**src/rtl/hazard_pipe_ctrl.sv**
```systemverilog
// RV32I pipeline control: stage-tagged register fields, load-use and
// branch hazard handling, and saturating stall/flush event counters.
module hazard_pipe_ctrl #(
  parameter int CNT_W = 16
) (
  input  logic             clk,
  input  logic             reset_n,
  input  logic [4:0]       rs1_id,
  input  logic [4:0]       rs2_id,
  input  logic [4:0]       rd_id,
  input  logic             uses_rs1_id,
  input  logic             uses_rs2_id,
  input  logic             RegWen_id,
  input  logic             MemRead_id,
  input  logic             MemWrite_id,
  input  logic             branch_taken_exe,
  input  logic             ext_stall,
  output logic [4:0]       rs1_exe,
  output logic [4:0]       rs2_exe,
  output logic [4:0]       rd_exe,
  output logic [4:0]       rs2_mem,
  output logic [4:0]       rd_mem,
  output logic [4:0]       rd_wb,
  output logic             RegWen_exe,
  output logic             RegWen_mem,
  output logic             RegWen_wb,
  output logic             MemRead_exe,
  output logic             pc_en,
  output logic             ifid_en,
  output logic             flush_ifid,
  output logic             load_use,
  output logic [CNT_W-1:0] stall_cnt,
  output logic [CNT_W-1:0] flush_cnt
);

  typedef struct packed {
    logic [4:0] rs1;
    logic [4:0] rs2;
    logic [4:0] rd;
    logic       regwen;
    logic       memread;
  } exe_t;

  typedef struct packed {
    logic [4:0] rs2;
    logic [4:0] rd;
    logic       regwen;
  } mem_t;

  typedef struct packed {
    logic [4:0] rd;
    logic       regwen;
  } wb_t;

  exe_t exe_q;
  exe_t exe_d;
  mem_t mem_q;
  wb_t  wb_q;

  logic rs1_hit;
  logic rs2_hit;
  logic hazard;
  logic is_hold;
  logic is_flush;
  logic is_stall;
  logic bubble;

  localparam logic [CNT_W-1:0] CNT_MAX = {CNT_W{1'b1}};

  assign exe_d = '{
    rs1:     rs1_id,
    rs2:     rs2_id,
    rd:      rd_id,
    regwen:  RegWen_id,
    memread: MemRead_id
  };

  // A store depending on the load only through rs2 is covered by
  // WB-to-MEM forwarding, so it does not stall.
  assign rs1_hit = uses_rs1_id & (rs1_id == exe_q.rd);
  assign rs2_hit = uses_rs2_id & (rs2_id == exe_q.rd)
                 & ~(MemWrite_id & ~rs1_hit);
  assign hazard  = exe_q.memread & (exe_q.rd != 5'd0)
                 & (rs1_hit | rs2_hit);

  assign is_hold  = ext_stall;
  assign is_flush = ~ext_stall & branch_taken_exe;
  assign is_stall = ~ext_stall & ~branch_taken_exe & hazard;

  always_comb begin
    pc_en      = 1'b1;
    ifid_en    = 1'b1;
    flush_ifid = 1'b0;
    load_use   = 1'b0;
    bubble     = 1'b0;
    unique case (1'b1)
      is_hold: begin
        pc_en   = 1'b0;
        ifid_en = 1'b0;
      end
      is_flush: begin
        flush_ifid = 1'b1;
        bubble     = 1'b1;
      end
      is_stall: begin
        pc_en    = 1'b0;
        ifid_en  = 1'b0;
        load_use = 1'b1;
        bubble   = 1'b1;
      end
      default: ;
    endcase
  end

  always_ff @(posedge clk or negedge reset_n) begin
    if (!reset_n) begin
      exe_q <= '0;
      mem_q <= '0;
      wb_q  <= '0;
    end else if (!is_hold) begin
      exe_q <= bubble ? '0 : exe_d;
      mem_q <= '{rs2: exe_q.rs2, rd: exe_q.rd, regwen: exe_q.regwen};
      wb_q  <= '{rd: mem_q.rd, regwen: mem_q.regwen};
    end
  end

  always_ff @(posedge clk or negedge reset_n) begin
    if (!reset_n) begin
      stall_cnt <= '0;
      flush_cnt <= '0;
    end else begin
      if (is_stall && stall_cnt != CNT_MAX)
        stall_cnt <= stall_cnt + 1'b1;
      if (is_flush && flush_cnt != CNT_MAX)
        flush_cnt <= flush_cnt + 1'b1;
    end
  end

  assign rs1_exe     = exe_q.rs1;
  assign rs2_exe     = exe_q.rs2;
  assign rd_exe      = exe_q.rd;
  assign RegWen_exe  = exe_q.regwen;
  assign MemRead_exe = exe_q.memread;
  assign rs2_mem     = mem_q.rs2;
  assign rd_mem      = mem_q.rd;
  assign RegWen_mem  = mem_q.regwen;
  assign rd_wb       = wb_q.rd;
  assign RegWen_wb   = wb_q.regwen;

endmodule

```
**config.mk**
```make
export PLATFORM = ihp-sg13g2
export DESIGN_NAME = hazard_pipe_ctrl
export DESIGN_NICKNAME = d
export VERILOG_FILES = /design/src/rtl/hazard_pipe_ctrl.sv
export SDC_FILE = /design/constraint.sdc
export NUM_CORES = 1
export LEC_CHECK = 0
export BUFFER_PORTS_ARGS = -buffer_cell sg13g2_buf_2
export CORE_ASPECT_RATIO = 0.5
export CORE_MARGIN = 24
export CORE_UTILIZATION = 40
export CTS_BUF_LIST = sg13g2_buf_4
export CTS_CLUSTER_DIAMETER = 30
export CTS_CLUSTER_SIZE = 5
export DETAILED_ROUTE_END_ITERATION = 8
export PLACE_DENSITY = 0.62
export SYNTH_ARGS = -nofsm -noshare
export SYNTH_HDL_FRONTEND = slang
export SYNTH_SLANG_ARGS = --single-unit
```
**constraint.sdc**
```tcl
create_clock -name clk -period 3.5 [get_ports clk]
set_clock_uncertainty 0.2 [all_clocks]
set_input_delay 0.7 -clock clk [delete_from_list [all_inputs] [get_ports clk]]
set_output_delay 0.7 -clock clk [all_outputs]
set_load 0.03 [all_outputs]
```
==> results.json, run 1 <==
{
  "status": "finished, violations left",
  "violations": "max-fanout violations",
  "antenna_found_initial": 0,
  "wire_per_inst_microns": 27.61,
  "cpMaxStageDelayCell": "nor4_1",
  "holdWs_ns": 0.09080,
  "grt_overflow": 0,
  "utilization_pct": 50.87,
  "setup_viol": 0,
  "syn_inst": 288,
  "muxShareOfSynthArea_pct": 7.396,
  "internal-power_mw": 1.390,
  "grt_pass1_wl_microns": 17520,
  "rr_startpoint": "rd_exe[0]",
  "clkPwrFrac_pct": 21.4,
  "worstPathRequired_ns": 2.60,
  "relSlewSlack_pct": 84.25,
  "startpoint": "rs2_id[0]",
  "crit_path_end": "pc_en",
  "swShare_pct": 21.29,
  "fin_tns_setup_ns": 0,
  "hold_class": "register to register",
  "path_max_fanout": 3,
  "reg2reg_to": "stall_cnt[11]",
  "h-tree-depth": 4,
  "fillerInstances": 781,
  "hold_violations": 0,
  "via_count": 2306,
  "cap_violations": 0,
  "routed_wl_microns": 11570,
  "start_kind": "input port",
  "post-route-period-util_pct": 71.60,
  "io_pins": 94,
  "drt-metal2-wl_microns": 6767,
  "yosysSeqAreaShare_pct": 57.30,
  "endpoint_kind": "output port",
  "postCtsSetupBuffers": 0,
  "nWellTaps": 0,
  "wl_metal3_microns": 4760,
  "synthTopCellsByArea": "dfrbpq_1 57%, mux2_1 7.4%, xor2_1 6.9%",
  "synth-xor-area-share_pct": 8.232,
  "syn_area_per_cell_sq_um": 19.59,
  "r2r.worst_path.cells": 7,
  "die_area_sq_um": 28500,
  "leakagePower_nw": 438.1,
  "crit_chain": "buf_2 -> xor2_1 -> nor4_1 -> a22oi_1 -> nor2_1 -> nor2_1 -> buf_2",
  "grt_max_degree": 17,
  "core.rowCount": 21,
  "final.min_clock_period_ns": 2.506,
  "core_area_sq_um": 13300,
  "first_pass_iters": 4,
  "cts-root-buf": "buf_4",
  "detail_route.iter0.violations": 102,
  "synth_compound_area_share_pct": 4.340,
  "max_freq_mhz": 399.0,
  "drv_fanout": 1,
  "clock_sinks": 66,
  "final_antenna_net_count": 0,
  "synth_comb_area_leader": "simple AND/OR/NAND/NOR gates",
  "synth-simple-area-share_pct": 16.69,
  "p_switching_mw": 0.3762,
  "portBuffers": 93,
  "clk_path_buf_depth": 2,
  "synth_top_area_share_pct": 57.30,
  "slew_violations": 0,
  "clock_latency_ns": 0.28,
  "arrival_ns": 1.61,
  "dieHeight_microns": 132.0,
  "worst_slack_ns": 0.9938,
  "cts_resized": 0,
  "area_growth_pct": 19.87,
  "drive_above_1_share_pct": 26.97,
  "nets": 431,
  "worst_pin_slew_ns": 0.3950,
  "yosys_warnings": 1,
  "ys_seq_elements": 66,
  "cts_buffers": 17,
  "synthDistinctLibCells": 29,
  "rsz0062_at_grt": "false",
  "synthFlopType": "dfrbpq_1",
  "dieWidth_microns": 216.0,
  "irDropWorstVdd_mv": 2.843,
  "dp_hpwl_microns": 9103,
  "grt_usage_pct": 5.539,
  "max_stage_delay_ns": 0.22,
  "power_frac_seq_pct": 65.4,
  "p_comb_share_pct": 13.1,
  "synth_most_common_cell": "dfrbpq_1",
  "path_clk_slew_ns": 0.04,
  "instances_no_fill": 419,
  "antenna_cells": 0,
  "crit_type": "input port to output port",
  "cts_tree": "done",
  "place_ws_ns": 0.9653,
  "yosys.area.top_type": "dfrbpq_1",
  "metal4WireLength_microns": 39,
  "drc": 0,
  "grt_pass1_vias": 2497,
  "syn_area_sq_um": 5643,
  "vias_per_cell": 5.504,
  "place.gp.congestion": 0.5054,
  "synthesis.nets": 312,
  "initial_core_util_pct": 42.43,
  "cts_hold_buf": 0,
  "placed_cells": 388,
  "synth_common_cells": "66 x dfrbpq_1, 32 x nand2_1, 27 x xor2_1",
  "p_per_area_nw_per_um2": 261.2,
  "ff2ff_setup_slack_ns": 1.69
}
flip-flops by register name, indices dropped and copies added (netlist names):
name	count
flush_cnt	16
MemRead_exe	1
RegWen_mem	1
rs2_mem	5
RegWen_exe	1
rs1_exe	5
rd_mem	5
RegWen_wb	1
rd_wb	5
stall_cnt	16
rd_exe	5
rs2_exe	5
worst min path at each step:
stage | startpoint | to | slack (ns) | cells past startpoint
final | flush_cnt[5] | flush_cnt[5] | 0.09 | 1
after floorplan | stall_cnt[3] | stall_cnt[3] | 0.15 | 1
after CTS | stall_cnt[3] | stall_cnt[3] | 0.1 | 1
after detailed placement | stall_cnt[3] | stall_cnt[3] | 0.08 | 1
after global placement | flush_cnt[4] | flush_cnt[4] | 0.07 | 1
after global routing | stall_cnt[3] | stall_cnt[3] | 0.11 | 1
layout make-up:
| type | instances | area (sq um) | area share (%) |
|---|---|---|---|
| Clock buffer | 17 | 246.8 | 3.648 |
| Sequential cell | 66 | 3233 | 47.80 |
| Multi-Input combinational cell | 182 | 2068 | 30.58 |
| Inverter | 25 | 136.1 | 2.012 |
| Timing Repair Buffer | 115 | 1003 | 14.83 |
| Clock inverter | 14 | 76.20 | 1.127 |
power by group through the flow:
stage	clock network, mW	registers [mW]	logic, mW
after floorplan	0	1.23	0.0738
after global placement	0	1.16	0.234
after detailed placement	0	1.17	0.236
after CTS	0.391	1.16	0.238
after global routing	0.424	1.16	0.253
final	0.378	1.16	0.232
routing by layer:
layer   vias to the layer above  GRT usage [%]  share of wire (%)
Metal3                       13          8.297                 41
Metal1                     1275              -                  -
Metal2                     1018          14.51                 58
Metal4                        0              0               0.34
Metal5                        -              0                  0
cell usage in the layout, fill, tap and decap left out, types with 10 or more instances in the layout:
master	count
buf_2	93
nand2_1	32
xor2_1	27
buf_4	17
buf_1	22
nor2_1	10
inv_1	39
dfrbpq_1	66
mux2_1	23
o21ai_1	22
nor4_1	15
per-stage QoR:
step | cell area (sq um) | total power [mW]
2_1_floorplan | 5643 | 1.300
3_3_place_gp | 6441 | 1.398
3_5_place_dp | 6441 | 1.404
4_1_cts | 6764 | 1.785
5_1_grt | 6764 | 1.840
6_report | 6764 | 1.767
kinds of logic after synthesis:
group	Yosys count
DFF	66
muxes	23
buffers and inverters	40
xor gates and xnor gates	32
and+or+nand+nor	101
AOI/OAI and AO/OA	26
worst max-delay path: cells and delay by family:
family | cells | cell delay, ns
AND/OR/NAND/NOR | 3 | 0.45
XOR/XNOR | 1 | 0.09
buffers and inverters | 2 | 0.19
AO/OA/AOI/OAI | 1 | 0.18
Note: power is estimated with default switching activity, not from simulation.
==> inputs of run 2 (changes only) <==
Settings changed: ABC_AREA set to 1.
Clock period 3.5 ns to 2.6 ns, I/O delays scaled along.
==> run 2 against run 1 <==
  * Global-route usage grew 0.14 points
  * First-iteration DRC count rose by 27%
  * The run still ends with max-fanout violations unresolved
  * Highest routed layer unchanged
  * Critical endpoint unchanged
  * Combinational power up 25%
  * Largest cell class unchanged
==> results.json, run 2 <==
{
  "final_cell_mix": "97 x buf_2, 73 x nand2_1, 66 x dfrbpq_1, 58 x inv_1, 37 x nand3_1",
  "clock_latency_ns": 0.29,
  "placed_cell_area_sq_um": 6828,
  "cap_violations": 0,
  "max_stage_delay_ns": 0.28,
  "synthesis.nets": 386,
  "leakagePower_nw": 476.4,
  "yosysSeqAreaShare_pct": 55.03,
  "first_pass_iters": 4,
  "grt_pass1_vias": 2810,
  "detail_route.iter0.violations": 130,
  "cpMaxStageDelayCell": "a21oi_1",
  "initial_core_util_pct": 41.23,
  "irDropWorstVdd_mv": 3.894,
  "io_pins": 94,
  "synth_common_cells": "73 x nand2_1, 66 x dfrbpq_1, 44 x inv_1",
  "h-tree-depth": 4,
  "dieWidth_microns": 219.4,
  "cts-root-buf": "buf_4",
  "fin_tns_setup_ns": 0,
  "dp_hpwl_microns": 9633,
  "path_max_fanout": 4,
  "rsz0062_at_grt": "false",
  "core.rowCount": 22,
  "place.gp.congestion": 0.5491,
  "synth_most_common_cell": "nand2_1",
  "hold_class": "register to register",
  "die_area_sq_um": 29330,
  "p_per_area_nw_per_um2": 324.6,
  "drive_above_1_share_pct": 26.53,
  "grt_pass1_wl_microns": 18640,
  "start_kind": "input port",
  "worst_pin_slew_ns": 0.2939,
  "synthTopCellsByArea": "dfrbpq_1 55%, nand2_1 9.0%, nand3_1 5.7%",
  "hold_violations": 0,
  "ys_seq_elements": 66,
  "grt_usage_pct": 5.678,
  "endpoint_kind": "output port",
  "final_common_cell": "buf_2",
  "antenna_found_initial": 0,
  "crit_chain": "buf_2 -> inv_1 -> nor2_1 -> nor4_1 -> nand4_1 -> a21oi_1 -> nor2_1 -> buf_2",
  "clock_sinks": 66,
  "wire_per_inst_microns": 24.04,
  "syn_area_sq_um": 5875,
  "status": "finished, violations left",
  "synth_top_area_share_pct": 55.03,
  "path_clk_slew_ns": 0.04,
  "clk_path_buf_depth": 2,
  "postCtsSetupBuffers": 0,
  "cts_resized": 0,
  "violations": "max-fanout violations",
  "nWellTaps": 0,
  "cts_tree": "done",
  "worstPathRequired_ns": 1.88,
  "nets": 517,
  "portBuffers": 93,
  "post-route-period-util_pct": 85.49,
  "max_freq_mhz": 449.9,
  "drc": 0,
  "final_antenna_net_count": 0,
  "routed_wl_microns": 12140,
  "area_growth_pct": 21.71,
  "grt_overflow": 0,
  "arrival_ns": 1.50,
  "drv_fanout": 1,
  "crit_type": "input port to output port",
  "grt_max_degree": 17,
  "synthDistinctLibCells": 22,
  "core_area_sq_um": 14250,
  "cts_buffers": 17,
  "via_count": 2634,
  "syn_area_per_cell_sq_um": 16.23,
  "setup_viol": 0,
  "dieHeight_microns": 133.7,
  "vias_per_cell": 5.216,
  "largestRegisters": "flush_cnt: 16 flops, stall_cnt: 16 flops",
  "relSlewSlack_pct": 88.28,
  "synthFlopType": "dfrbpq_1",
  "final_area_sq_um": 7151,
  "final.min_clock_period_ns": 2.223,
  "syn_inst": 362,
  "yosys_warnings": 1,
  "cts_hold_buf": 0,
  "antenna_cells": 0,
  "slew_violations": 0,
  "yosys.area.top_type": "dfrbpq_1"
}
-- run 2: cell types whose count changed in the layout (fill, tap and decap cells not counted), sizes merged, moves of 7 or more --
cell / previous run / this run
nor2: 10 / 17
xor2: 27 / 6
inv: 39 / 58
buf: 132 / 142
nand2: 32 / 87
o21ai: 22 / 30
nand3: 7 / 37
nor2b: 3 / 11
a21oi: 1 / 9
nor4: 16 / 1
mux2: 23 / 9
and2: 7 / 0
-- run 2: cell families (layout without fill, tap and decap cells) --
| logic type | Yosys count | in the layout | share of synthesized area, % |
|---|---|---|---|
| AOI/OAI and AO/OA | 44 | 44 | 7.133 |
| muxes | 9 | 9 | 2.780 |
| xor gates and xnor gates | 16 | 16 | 3.953 |
| buffers and inverters | 57 | 200 | 6.300 |
| and+or+nand+nor | 170 | 170 | 24.80 |
| DFF | 66 | 66 | 55.03 |
-- run 2: path summary, 6_finish.rpt --
path	start	to	slack [ns]	depth (start not counted)
worst max-delay path	rs2_id[0]	pc_en	0.38	8
worst min-delay path	rs1_exe[2]	rs1_exe[2]	0.09	2
worst max register to register	flush_cnt[1]	flush_cnt[0]	0.40	11
worst min register to register	rs1_exe[2]	rs1_exe[2]	0.09	2
max in group asynchronous	reset_n	rd_mem[3]	1.28	4
min in group asynchronous	reset_n	stall_cnt[4]	0.29	1
-- run 2: power by group --
group	total [mW]	switching [mW]	internal, mW
clock network	0.514	0.260	0.254
logic	0.291	0.183	0.108
registers	1.52	0.0483	1.47
total	2.32	0.491	1.83
-- run 2: area by class of cell --
cell class	count	area (sq um)
Clock buffer	17	246.8
Clock inverter	14	76.20
Multi-Input combinational cell	239	2272
Sequential cell	66	3233
Fill cell	853	7100
Timing Repair Buffer	125	1083
Inverter	44	239.5
-- run 2: critical path: cells and delay by family --
kind            cells  cell delay (ns)
compound gates      1             0.28
buf+inv             3             0.25
simple gates        4             0.47
-- run 2: metrics by stage --
stage / std cells / setup slack, ns / util, % / power, mW / hold slack [ns]
floorplan: 362 / 0.1010 / - / 1.699 / 0.1614
global placement: 474 / 0.3941 / 47.91 / 1.829 / 0.07880
detailed placement: 474 / 0.3797 / 47.91 / 1.829 / 0.08596
CTS: 505 / 0.3728 / 50.18 / 2.343 / 0.09278
global route: 505 / 0.1670 / 50.18 / 2.415 / 0.1007
finish: 505 / 0.3771 / 50.18 / 2.321 / 0.09281
-- run 2: metal layers --
metal | GRT usage (%) | routed length [microns] | vias to the layer above
Metal1 | - | - | 1494
Metal2 | 14.24 | 6823 | 1132
Metal3 | 9.093 | 5284 | 8
Metal4 | 0 | 30 | 0
Metal5 | 0 | 0 | -
==> inputs of run 3 (changes only) <==
Settings changed: CORE_UTILIZATION 40 to 54, PLACE_DENSITY 0.62 to 0.81, SETUP_SLACK_MARGIN set to 0.2.
==> run 3 against run 2 <==
  * The run still ends with max-fanout violations unresolved
  * Critical path depth up 5
  * Count of clock-buffer cells in the layout stayed put
  * Combinational power hardly changed
  * Cell count grew 1.8%
  * Flip-flop and latch count unchanged
  * Global-route usage increased by 1.4 points
  * Maximum frequency is 0.56% lower
  * Die area decreased by 19%
  * Critical path type is now register to register
  * Critical endpoint is now stall_cnt[6]
==> results.json, run 3 (synthesis results as in run 2) <==
{
  "max_freq_mhz": 447.4,
  "drc": 0,
  "cts_tree": "done",
  "final_common_cell": "buf_2",
  "final_antenna_net_count": 0,
  "grt_usage_pct": 7.118,
  "routed_wl_microns": 12190,
  "leakagePower_nw": 218.8,
  "place.gp.congestion": 0.5733,
  "grt_max_degree": 17,
  "grt_pass1_vias": 2946,
  "relSlewSlack_pct": 90.94,
  "largestRegisters": "flush_cnt: 16 flops, stall_cnt: 16 flops",
  "core.rowCount": 18,
  "p_per_area_nw_per_um2": 319.9,
  "r2r.worst_path.cells": 13,
  "crit_chain": "nand2_2 -> nor3_2 -> nand4_1 -> buf_2 -> nor3_2 -> nand3_1 -> buf_4 -> nor3_2 -> nand3_1 -> buf_1 -> buf_1 -> nand3_1 -> nand2_1",
  "dp_hpwl_microns": 9747,
  "rr_startpoint": "stall_cnt[0]",
  "ff2ff_setup_slack_ns": 0.36,
  "worstPathRequired_ns": 2.56,
  "post-route-period-util_pct": 85.98,
  "path_clk_slew_ns": 0.04,
  "cpLargestDelayFamily": "simple AND/OR/NAND/NOR gates",
  "grt_use_metal3_pct": 11.42,
  "use_metal4_pct": 0,
  "grt_overflow": 0,
  "rsz0062_at_grt": "false",
  "clkPwrFrac_pct": 21.8,
  "antenna_cells": 0,
  "metal4WireLength_microns": 242,
  "cts-root-buf": "buf_4",
  "detail_route.iter0.violations": 216,
  "wl_metal3_microns": 5406,
  "h-tree-depth": 4,
  "hold_class": "register to register",
  "first_pass_iters": 4,
  "wire_per_inst_microns": 23.71,
  "portBuffers": 93,
  "final_cell_mix": "97 x buf_2, 73 x nand2_1, 66 x dfrbpq_1, 58 x inv_1, 37 x nand3_1",
  "cap_violations": 0,
  "vias_per_cell": 5.589,
  "grt_pass1_wl_microns": 19470,
  "cp_num_buf_inv": 4,
  "slew_violations": 0,
  "nWellTaps": 0,
  "placed_cell_area_sq_um": 6809,
  "path_depth": 13,
  "antenna_found_initial": 0,
  "worst_pin_slew_ns": 0.2271,
  "arrival_ns": 2.20,
  "clock_sinks": 66,
  "final.min_clock_period_ns": 2.235,
  "nets": 526,
  "drive_above_1_share_pct": 26.26,
  "via_count": 2873,
  "drv_fanout": 1,
  "crit_path_end": "stall_cnt[6]",
  "endpoint_kind": "register",
  "hold_violations": 0,
  "crit_type": "register to register",
  "start_kind": "register",
  "startpoint": "stall_cnt[0]",
  "path_max_fanout": 7,
  "core_area_sq_um": 10030,
  "dieWidth_microns": 195.5,
  "final_area_sq_um": 7223,
  "clock_latency_ns": 0.28,
  "grt-busiest-layer": "Metal2",
  "violations": "max-fanout violations",
  "p_comb_share_pct": 12.5,
  "total_power_mw": 2.310,
  "irDropWorstVdd_mv": 3.865,
  "drt-metal2-wl_microns": 6536,
  "cts_buffers": 17,
  "initial_core_util_pct": 58.60,
  "cpMaxStageDelayCell": "dfrbpq_1",
  "power_frac_seq_pct": 65.7,
  "internal-power_mw": 1.830,
  "area_growth_pct": 22.95,
  "io_pins": 94,
  "metal2_usage_pct": 17.96,
  "swShare_pct": 20.79,
  "reg2reg_to": "stall_cnt[6]",
  "p_switching_mw": 0.4803,
  "dieHeight_microns": 121.8,
  "setup_viol": 0,
  "max_stage_delay_ns": 0.23,
  "status": "finished, violations left",
  "fin_tns_setup_ns": 0,
  "die_area_sq_um": 23800,
  "clk_path_buf_depth": 2
}
==> run 3: cell count changes in the layout (fill, tap and decap cells not counted), sizes merged <==
cell | before | now
buf | 142 | 151
==> run 3: worst min-delay path by stage <==
stage / from / end / slack, ns / cells past startpoint
floorplan: flush_cnt[8] / flush_cnt[8] / 0.16 / 2
global placement: rd_wb[0] / rd_wb[0] / 0.08 / 2
detailed placement: RegWen_wb / RegWen_wb / 0.09 / 2
CTS: rd_wb[0] / rd_wb[0] / 0.1 / 2
global route: RegWen_wb / RegWen_wb / 0.12 / 2
finish: rd_wb[0] / rd_wb[0] / 0.09 / 2
==> run 3: power by group through the flow <==
| stage | logic, mW | clock network, mW | registers [mW] |
|---|---|---|---|
| global placement | 0.289 | 0 | 1.53 |
| floorplan | 0.0988 | 0 | 1.60 |
| global route | 0.317 | 0.568 | 1.52 |
| CTS | 0.295 | 0.519 | 1.52 |
| detailed placement | 0.294 | 0 | 1.53 |
| finish | 0.289 | 0.504 | 1.52 |
==> run 3: what timing repair did <==
| action | CTS | global route |
|---|---|---|
| resized for setup | 0 | 0 |
| hold buffers | 0 | 0 |
| setup buffers | 0 | 11 |
| endpoints found under the setup margin | 0 | 22 |
==> run 3: per-stage QoR <==
stage | util [%] | std cells | setup slack (ns) | hold slack (ns)
after global routing | 72.04 | 514 | 0.1519 | 0.1156
after global placement | 67.92 | 472 | 0.4467 | 0.07879
final | 72.04 | 514 | 0.3646 | 0.09336
after floorplan | - | 362 | 0.2090 | 0.1614
after CTS | 71.14 | 503 | 0.3091 | 0.09717
after detailed placement | 67.92 | 472 | 0.3175 | 0.08715
==> run 3: layout make-up <==
type / instances / area (sq um)
Clock buffer: 17 / 246.8
Clock inverter: 14 / 76.20
Fill cell: 458 / 2803
Inverter: 44 / 239.5
Multi-Input combinational cell: 239 / 2272
Sequential cell: 66 / 3233
Timing Repair Buffer: 134 / 1156
==> run 3: worst min-delay path: stages, from the launching register on <==
cell and delay (ns):
dfrbpq_1 0.18, nand2_1 0.04, o21ai_1 0.04
==> run 3: metal layers <==
| layer | up-vias | part of all wire (%) |
|---|---|---|
| Metal2 | 1289 | 54 |
| Metal3 | 63 | 44 |
| Metal5 | - | 0 |
| Metal1 | 1521 | - |
| Metal4 | 0 | 2.0 |
